===== src/rtl/cam_capture_rgb444_if.sv =====
// Camera input bus and frame-buffer write port for the RGB444 capture stage.
interface cam_capture_rgb444_if #(
  parameter int unsigned AW = 15,
  parameter int unsigned DW = 12
);
  logic          vsync;
  logic          href;
  logic [7:0]    px_data;
  logic [AW-1:0] mem_px_addr;
  logic [DW-1:0] mem_px_data;
  logic          px_wr;
  logic          frame_done;

  // Capture block: consumes camera signals, drives the buffer write port.
  modport master (
    input  vsync, href, px_data,
    output mem_px_addr, mem_px_data, px_wr, frame_done
  );

  // Camera/buffer side: drives camera signals, consumes write strobes.
  modport slave (
    output vsync, href, px_data,
    input  mem_px_addr, mem_px_data, px_wr, frame_done
  );
endinterface


===== src/rtl/cam_capture_rgb444.sv =====
// OV7670 RGB444 capture: pairs bytes into 12-bit pixels and writes whole,
// resolution-clipped frames into the frame buffer, starting only at SOF.
module cam_capture_rgb444 #(
  parameter int unsigned AW       = 15,
  parameter int unsigned DW       = 12,
  parameter int unsigned H_PIXELS = 160,
  parameter int unsigned V_LINES  = 120
) (
  input  logic                  clk_w,
  input  logic                  reset,
  cam_capture_rgb444_if.master  bus
);

  localparam int unsigned CW = $clog2(H_PIXELS + 1);
  localparam int unsigned RW = $clog2(V_LINES + 1);

  typedef enum logic [1:0] {
    WAIT_SOF  = 2'd0,
    LINE_IDLE = 2'd1,
    BYTE1     = 2'd2,
    BYTE2     = 2'd3
  } state_t;

  state_t        state;
  state_t        state_nxt;
  logic          vsync_d;
  logic [CW-1:0] col;
  logic [RW-1:0] row;
  logic [AW-1:0] line_base;
  logic [3:0]    red_nib;

  logic sof_c;
  logic clr_c;
  logic latch_c;
  logic pix_c;
  logic eol_c;
  logic abort_c;
  logic in_win_c;

  assign sof_c    = vsync_d & ~bus.vsync;
  assign in_win_c = (col < CW'(H_PIXELS)) && (row < RW'(V_LINES));

  // State register.
  always_ff @(posedge clk_w or negedge reset) begin
    if (!reset) state <= WAIT_SOF;
    else        state <= state_nxt;
  end

  // Next-state logic; vsync high aborts any active frame before href is considered.
  always_comb begin
    state_nxt = state;
    case (state)
      WAIT_SOF: begin
        if (sof_c) state_nxt = LINE_IDLE;
      end
      LINE_IDLE: begin
        if (bus.vsync)     state_nxt = WAIT_SOF;
        else if (bus.href) state_nxt = BYTE2;
      end
      BYTE1: begin
        if (bus.vsync)     state_nxt = WAIT_SOF;
        else if (bus.href) state_nxt = BYTE2;
        else               state_nxt = LINE_IDLE;
      end
      BYTE2: begin
        if (bus.vsync)     state_nxt = WAIT_SOF;
        else if (bus.href) state_nxt = BYTE1;
        else               state_nxt = LINE_IDLE;
      end
      default: state_nxt = WAIT_SOF;
    endcase
  end

  // Action decode for the datapath registers.
  always_comb begin
    clr_c   = 1'b0;
    latch_c = 1'b0;
    pix_c   = 1'b0;
    eol_c   = 1'b0;
    abort_c = 1'b0;
    case (state)
      WAIT_SOF: begin
        clr_c = sof_c;
      end
      LINE_IDLE: begin
        abort_c = bus.vsync;
        latch_c = ~bus.vsync & bus.href;
      end
      BYTE1: begin
        abort_c = bus.vsync;
        latch_c = ~bus.vsync & bus.href;
        eol_c   = ~bus.vsync & ~bus.href;
      end
      BYTE2: begin
        abort_c = bus.vsync;
        pix_c   = ~bus.vsync & bus.href;
        eol_c   = ~bus.vsync & ~bus.href;
      end
      default: ;
    endcase
  end

  // Datapath: pixel assembly, row/column tracking and registered write port.
  always_ff @(posedge clk_w or negedge reset) begin
    if (!reset) begin
      vsync_d         <= 1'b0;
      col             <= '0;
      row             <= '0;
      line_base       <= '0;
      red_nib         <= '0;
      bus.mem_px_addr <= '0;
      bus.mem_px_data <= '0;
      bus.px_wr       <= 1'b0;
      bus.frame_done  <= 1'b0;
    end else begin
      vsync_d        <= bus.vsync;
      bus.frame_done <= abort_c;
      bus.px_wr      <= pix_c & in_win_c;
      if (latch_c) red_nib <= bus.px_data[3:0];
      if (pix_c && in_win_c) begin
        bus.mem_px_addr <= line_base + AW'(col);
        bus.mem_px_data <= DW'({red_nib, bus.px_data});
      end
      if (clr_c) begin
        col       <= '0;
        row       <= '0;
        line_base <= '0;
      end else if (eol_c) begin
        col <= '0;
        if (row < RW'(V_LINES)) begin
          row       <= row + 1'b1;
          line_base <= line_base + AW'(H_PIXELS);
        end
      end else if (pix_c && (col < CW'(H_PIXELS))) begin
        col <= col + 1'b1;
      end
    end
  end

endmodule


===== src/flat_wrapper.sv =====
// flat-port wrapper written by rule: the top's interface ports become plain ports
module cam_capture_rgb444_flat 
#(
  parameter int unsigned AW       = 15,
  parameter int unsigned DW       = 12,
  parameter int unsigned H_PIXELS = 160,
  parameter int unsigned V_LINES  = 120
)
  (clk_w, reset, bus_vsync, bus_href, bus_px_data, bus_mem_px_addr, bus_mem_px_data, bus_px_wr, bus_frame_done);
  cam_capture_rgb444_if #(.AW(AW), .DW(DW)) bus_i ();
  input  logic clk_w;
  input  logic reset;
  input wire logic [$bits(bus_i.vsync)-1:0] bus_vsync;
  input wire logic [$bits(bus_i.href)-1:0] bus_href;
  input wire logic [$bits(bus_i.px_data)-1:0] bus_px_data;
  output wire logic [$bits(bus_i.mem_px_addr)-1:0] bus_mem_px_addr;
  output wire logic [$bits(bus_i.mem_px_data)-1:0] bus_mem_px_data;
  output wire logic [$bits(bus_i.px_wr)-1:0] bus_px_wr;
  output wire logic [$bits(bus_i.frame_done)-1:0] bus_frame_done;
  assign bus_i.vsync = bus_vsync;
  assign bus_i.href = bus_href;
  assign bus_i.px_data = bus_px_data;
  assign bus_mem_px_addr = bus_i.mem_px_addr;
  assign bus_mem_px_data = bus_i.mem_px_data;
  assign bus_px_wr = bus_i.px_wr;
  assign bus_frame_done = bus_i.frame_done;
  cam_capture_rgb444 #(.AW(AW), .DW(DW), .H_PIXELS(H_PIXELS), .V_LINES(V_LINES)) u_core (.clk_w(clk_w), .reset(reset), .bus(bus_i));
endmodule

===== config.mk =====
export PLATFORM = ihp-sg13g2
export DESIGN_NAME = cam_capture_rgb444_flat
export DESIGN_NICKNAME = d
export VERILOG_FILES = /design/src/rtl/cam_capture_rgb444_if.sv /design/src/rtl/cam_capture_rgb444.sv /design/src/flat_wrapper.sv
export SDC_FILE = /design/constraint.sdc
export NUM_CORES = 1
export LEC_CHECK = 0
export BUFFER_PORTS_ARGS = -buffer_cell sg13g2_buf_1
export CORE_AREA = 20 20 140 166
export CTS_CLUSTER_SIZE = 4
export DETAILED_ROUTE_END_ITERATION = 8
export DIE_AREA = 0 0 160 186
export MAX_ROUTING_LAYER = Metal4
export PLACE_DENSITY = 0.57
export SLEW_MARGIN = 20
export SYNTH_ARGS = -nofsm -noshare
export SYNTH_HDL_FRONTEND = slang
export SYNTH_SLANG_ARGS = --single-unit

===== constraint.sdc =====
create_clock -name clk_w -period 1.45 [get_ports clk_w]
set_input_delay 0.2175 -clock clk_w [delete_from_list [all_inputs] [get_ports clk_w]]
set_output_delay 0.2175 -clock clk_w [all_outputs]
set_load 0.02 [all_outputs]

==> run metrics, run 1 <==
Worst-Margin Slew 0.3275 ns; Area Growth Syn to Fin 23.89%; drt total wl about 8000 um; CTS Buf Count 17; Net Sw Frac 15.83%; critical path class reg2reg; Pwr Density 803.9 mW/mm^2; complex-gate fraction of the synthesized area 4.958%; DR pass1 iterations 4; Synth area leaders dfrbpq_1, mux2_1, xnor2_1; main combinational cell family by area after synthesis simple AND/OR/NAND/NOR gates; non-filler cells, final 330; setup skew after layout 0.006992 ns; Clk pwr share between 40 and 50%; Core Area 0.01672 sq mm; post-synth top area cell dfrbpq_1; failing checks max-fanout violations; layout cell share with drive strength beyond 1 7.879%; worst skew pair latency 0.29 ns; Critical Path Sink Type register; hold buffer count at CTS 0; kind of cell adding the most delay to the critical path compound AO/OA/AOI/OAI gates; Mapped Avg Cell Area 20.21 sq um; register area share after synthesis 59.61%; Top FF cell, synth dfrbpq_1; sequential power share between 40 and 50%; Leak 696.5 nW; grt total ovfl 0; Slew Viols, Final 0; antenna violations before repair 0; Nets 341; WL/cell 24.18 um; Post CTS Setup Buffer Count 0; hold crit path type in2reg; CTS H-tree depth 4; pin count of the biggest net entering global routing 17; Comb pwr share 4.9%; GPL Wtd Cong 0.6210; Critical-path top delay cell o21ai_1; Global Route Usage Sum about 5.6%; Synth Register Bits 61; DR iter-0 viols 71; cell with the most instances after synthesis dfrbpq_1; IO Pins 41; cts repair resizes 0; Critical Path RT about 1.6 ns; Initial Utilization 29.99%; Syn Inst Count approximately 250; max_cap viols 0; CP arrival 1.42 ns; RSZ-0062 raised after global routing no; Area after DPL 0.005445 sq mm; register clock-pin slew on the reported worst setup and hold paths 0.03 ns; Tap Count 0; Clock Path Buffers 2; Int Power 4.201 mW; Root Driver buf_8; Rel. slew slack 86.94%; fin area 0.006211 sq mm; Critical Path Max Stage Delay 0.30 ns; Die Area 0.02976 sq mm; outcome finished with violations; cells along the critical path a22oi_1 -> o21ai_1 -> nand4_1 -> xor2_1 -> o21ai_1; Power Total 4.992 mW; Tcrit/Tclk final 86.46%; CP most frequent cell o21ai_1; # rows 37; vias 1,928; Final min period 1.254 ns; # diodes 0; final hold vios 0; area of the multi-input gates between 0.0015 and 0.002 sq mm; final setup vio count 0; vias in the first global route 2,056; CTS Sinks 61; Netlist cell types 27; simple-gate share of the synthesized area between 15 and 20%; Syn. warnings 1; PortBufs 40; worst setup path start u_core.line_base[6]$_DFFE_PN0P_; syn nets between 200 and 300; hpwl dp 6116 um; xor-xnor portion of the synthesized cell area between 9 and 10%; reg2reg start u_core.line_base[6]$_DFFE_PN0P_; CP bufs+invs 0; first-pass GRT wire length between 10,000 and 15,000 um; most frequent cells after synthesis dfrbpq_1, nor2_1, mux2_1, xnor2_1, nand2_1; number of fill cells 1,045; Placed Cells incl. Taps 310; post-route setup TNS 0 ns; mapped cell area 0.005013 sq mm; drt drc 0; maximum operating frequency 797.7 MHz; Max rail drop VDD 0.01164 V; Hold Startpoint bus_href; switching power 790.6 uW; CP Max Fanout 8; CTS tree done; crit start category register; die width roughly 160 um; DR vias/cell 5.842; Yosys top cell area share 59.61%; max-fanout violation count 1; register area around 0.003 sq mm; multiplexer share of the synthesized area ~7.6%; post-route ant nets 0; DIE HEIGHT 186 um
registers in the layout, indices dropped and copies added, names as in the netlist:
register and count:
u_core.bus.mem_px_data 12, u_core.row 7, u_core.red_nib 4, u_core.col 8, u_core.bus.frame_done 1, u_core.state 2
u_core.bus.px_wr 1, u_core.bus.mem_px_addr 15, u_core.line_base 10, u_core.vsync_d 1
kinds of logic (layout without fill, tap and decap cells):
logic type / Yosys count / count (layout)
muxes: 21 / 21
and+or+nand+nor: 90 / 90
DFF: 61 / 61
buffers and inverters: 19 / 101
xor gates and xnor gates: 32 / 32
AOI/OAI and AO/OA: 25 / 25
power by group through the flow:
stage	Combinational [mW]	Clock, mW	Sequential, mW
after floorplan	0.114	0	2.54
after detailed placement	0.252	0	2.51
after global placement	0.250	0	2.51
after global routing	0.273	2.37	2.50
final	0.247	2.26	2.49
after CTS	0.254	2.30	2.49
metal layers:
metal	GRT usage (%)	vias to the layer above	wire length, um
Metal4	0	0	75
Metal5	-	-	0
Metal2	10.76	859	4533
Metal3	5.848	17	3372
Metal1	-	1052	-
cell usage in the layout, fill, tap and decap left out, types with 2 or more instances in the layout:
cell type and instances:
buf_1 63, dfrbpq_1 61, nor2_1 31, xnor2_1 21, mux2_1 21, nand2_1 19
o21ai_1 17, buf_16 16, inv_1 13, xor2_1 11, nand3_1 10, nand4_1 7
buf_2 7, nor3_1 6, nor2b_1 4, a21o_1 4, nand2b_1 3, nor4_1 3
and3_1 2, a21oi_1 2
final timing paths:
check                                                               to  slack, ns  cells after the start
worst min-delay path                       u_core.state[0]$_DFFE_PN0P_       0.11                      2
worst min register to register  u_core.bus.mem_px_addr[11]$_DFFE_PN0P_       0.28                      2
min in group asynchronous              u_core.line_base[8]$_DFFE_PN0P_       0.25                      1
worst max-delay path            u_core.bus.mem_px_addr[12]$_DFFE_PN0P_       0.20                      5
max in group asynchronous        u_core.bus.mem_px_addr[3]$_DFFE_PN0P_       0.82                      3
worst max register to register  u_core.bus.mem_px_addr[12]$_DFFE_PN0P_       0.20                      5
cell type report:
type / count / share of cell area (%)
sequential: 61 / 48.12
multi-input combinational: 168 / 30.06
clock buffer: 17 / 12.07
inverter: 10 / 0.8764
timing repair buffer: 71 / 8.618
clock inverter: 3 / 0.2629
metrics by stage:
step | util (%) | hold slack (ns) | worst slack [ns]
after floorplan | - | 0.2497 | 0.3558
after global placement | 32.57 | 0.2706 | 0.1822
after detailed placement | 32.57 | 0.2770 | 0.1341
after CTS | 37.15 | 0.09778 | 0.2032
after global routing | 37.15 | 0.09260 | 0.06502
final | 37.15 | 0.1133 | 0.1964
No activity file was read; power rests on OpenSTA's default activity.
==> inputs of run 2 (changes only) <==
--- a/config.mk
+++ b/config.mk
@@ -6,12 +6,15 @@
 export NUM_CORES = 1
 export LEC_CHECK = 0
 export BUFFER_PORTS_ARGS = -buffer_cell sg13g2_buf_1
+export CELL_PAD_IN_SITES_DETAIL_PLACEMENT = 1
+export CELL_PAD_IN_SITES_GLOBAL_PLACEMENT = 1
 export CORE_AREA = 20 20 140 166
 export CTS_CLUSTER_SIZE = 4
 export DETAILED_ROUTE_END_ITERATION = 8
 export DIE_AREA = 0 0 160 186
+export HOLD_SLACK_MARGIN = 0.08
 export MAX_ROUTING_LAYER = Metal4
-export PLACE_DENSITY = 0.57
+export PLACE_DENSITY = 0.67
 export SLEW_MARGIN = 20
 export SYNTH_ARGS = -nofsm -noshare
 export SYNTH_HDL_FRONTEND = slang
==> constraint.sdc (replaced) <==
create_clock -name clk_w -period 1.1 [get_ports clk_w]
set_input_delay 0.165 -clock clk_w [delete_from_list [all_inputs] [get_ports clk_w]]
set_output_delay 0.165 -clock clk_w [all_outputs]
set_load 0.02 [all_outputs]
==> run 2 against run 1 <==
  * The run still ends with max-fanout violations unresolved
  * Register-to-register slack lost 0.17 ns
  * Power grew 33%
  * First-iteration DRC count grew 18%
  * Critical path type unchanged
  * Critical endpoint is now u_core.bus.mem_px_data[4]$_DFFE_PN0P_
==> run metrics, run 2 (synthesis gave the netlist of run 1 again) <==
outcome finished with violations; failing checks max-fanout violations; grt total ovfl 0; CP arrival 1.25 ns; largest registers u_core.bus.mem_px_addr: 15 flops, u_core.bus.mem_px_data: 12 flops, u_core.line_base: 10 flops; Critical Path End u_core.bus.mem_px_data[4]$_DFFE_PN0P_; max_cap viols 0; CTS tree done; Leak between 600 and 700 nW; WL/cell 25.99 um; Rel. slew slack 90.69%; Worst-Margin Slew 0.2335 ns; Die Area 0.02976 sq mm; # diodes 0; layout cell share with drive strength beyond 1 14.79%; DR vias/cell 5.655; R2R Setup Slk 0.03 ns; Tcrit/Tclk final 97.57%; leading cell types in the layout, fill and taps excluded buf_1, dfrbpq_1, nor2_1; Slew Viols, Final 0; critical path class reg2reg; Placed Cells incl. Taps 330; vias 2,064; IO Pins 41; post-route setup TNS 0 ns; Nets 376; fin area 0.006869 sq mm; antenna violations before repair 0; pin count of the biggest net entering global routing 17; # rows 37; Final min period 1.073 ns; Hold Slack 0.1312 ns; Critical Path RT 1.27 ns; DR WL Metal4 between 10 and 15 um; CTS H-tree depth 4; worst setup path start u_core.col[6]$_DFFE_PN0P_; Max rail drop VDD 0.04118 V; CP Max Fanout 8; Global Route Usage Sum 6.211%; non-filler cells, final 365; Tap Count 0; vias in the first global route approximately 2,200; RSZ-0062 raised after global routing yes; Core Area 0.01672 sq mm; DIE HEIGHT ~190 um; drt drc 0; maximum operating frequency 931.7 MHz; crit start category register; reg2reg start u_core.col[6]$_DFFE_PN0P_; Final Core Density 41.09%; PortBufs 40; Root Driver buf_8; r2r endpoint u_core.bus.mem_px_data[4]$_DFFE_PN0P_; Area after DPL 0.005697 sq mm; final setup vio count 0; Clock Path Buffers 2; max reg flops 15; register clock-pin slew on the reported worst setup and hold paths 0.03 ns; setup skew after layout 0.008646 ns; hpwl dp 6892 um; post-route ant nets 0; DR pass1 iterations 4; CTS Sinks 61; Area Growth Syn to Fin 37.03%; Metal3 wire length approximately 3600 um; first-pass GRT wire length 14,600 um; CTS Buf Count 17; number of fill cells 1,114; drt total wl about 9500 um; DR iter-0 viols 84; worst skew pair latency between 0.2 and 0.3 ns; Power Total 6.657 mW; GPL Wtd Cong just under 0.6; worst reg-to-reg path cell count 6; most common cell after layout, fill and taps aside buf_1; Initial Utilization roughly 30%; die width 160 um; pre-CTS setup slack -0.06737 ns; max-fanout violation count 1; Pwr Density 969.0 mW/mm^2; Setup WS post-layout 0.02670 ns; Critical Path Sink Type register; hold crit path type in2reg; Biggest register u_core.bus.mem_px_addr; final hold vios 0; Metal2 wire length 5860 um
-- run 2: cell types whose count changed in the layout (fill, tap and decap cells not counted), moves of 2 or more --
cell           change
buf_16             +3
buf_2              +2
dlygate4sd3_1      +9
buf_4              +3
dfrbpq_2           +4
buf_1              +9
dfrbpq_1           -4
buf_8              +9
-- run 2: what timing repair did --
| action | in CTS | in global routing |
|---|---|---|
| pin swaps | 5 | 16 |
| gates resized for setup | 2 | 29 |
| hold buffers | 9 | 0 |
| setup endpoints to repair | 6 | 30 |
| setup buffers | 4 | 3 |
| gates cloned | 0 | 0 |
| endpoints found under the hold margin | 12 | 0 |
-- run 2: final cells by class --
type | count | area (sq um) | area share (%)
Sequential cell | 61 | 2996 | 43.61
Multi-Input combinational cell | 168 | 1896 | 27.60
Timing Repair Buffer | 106 | 1158 | 16.85
Clock buffer | 17 | 749.3 | 10.91
Inverter | 10 | 54.43 | 0.7924
Clock inverter | 3 | 16.33 | 0.2377
-- run 2: power by group --
part	switching, mW	internal [mW]
Sequential	0.0583	3.22
Combinational	0.208	0.186
Clock	0.803	2.18
-- run 2: how the worst min path moves through the flow --
| stage | from | endpoint | depth (start not counted) |
|---|---|---|---|
| floorplan | bus_vsync | u_core.vsync_d$_DFF_PN0_ | 0 |
| global placement | u_core.bus.mem_px_addr[6]$_DFFE_PN0P_ | u_core.bus.mem_px_addr[6]$_DFFE_PN0P_ | 2 |
| detailed placement | u_core.bus.mem_px_addr[5]$_DFFE_PN0P_ | u_core.bus.mem_px_addr[5]$_DFFE_PN0P_ | 2 |
| CTS | bus_href | u_core.state[0]$_DFFE_PN0P_ | 3 |
| global route | bus_href | u_core.state[0]$_DFFE_PN0P_ | 3 |
| finish | bus_href | u_core.state[0]$_DFFE_PN0P_ | 3 |
-- run 2: metal layers --
layer | share of wire [%] | up-vias | GRT usage (%)
Metal3 | 38 | 2 | 6.417
Metal1 | - | 1124 | -
Metal5 | 0 | - | -
Metal2 | 62 | 938 | 12.15
Metal4 | 0.13 | 0 | 0
-- run 2: worst max-delay path, stage by stage, from the launching register on --
cell	delay, ns
dfrbpq_2	0.21
o21ai_1	0.14
nand3_1	0.13
nand2b_1	0.13
buf_8	0.12
buf_16	0.09
mux2_1	0.13
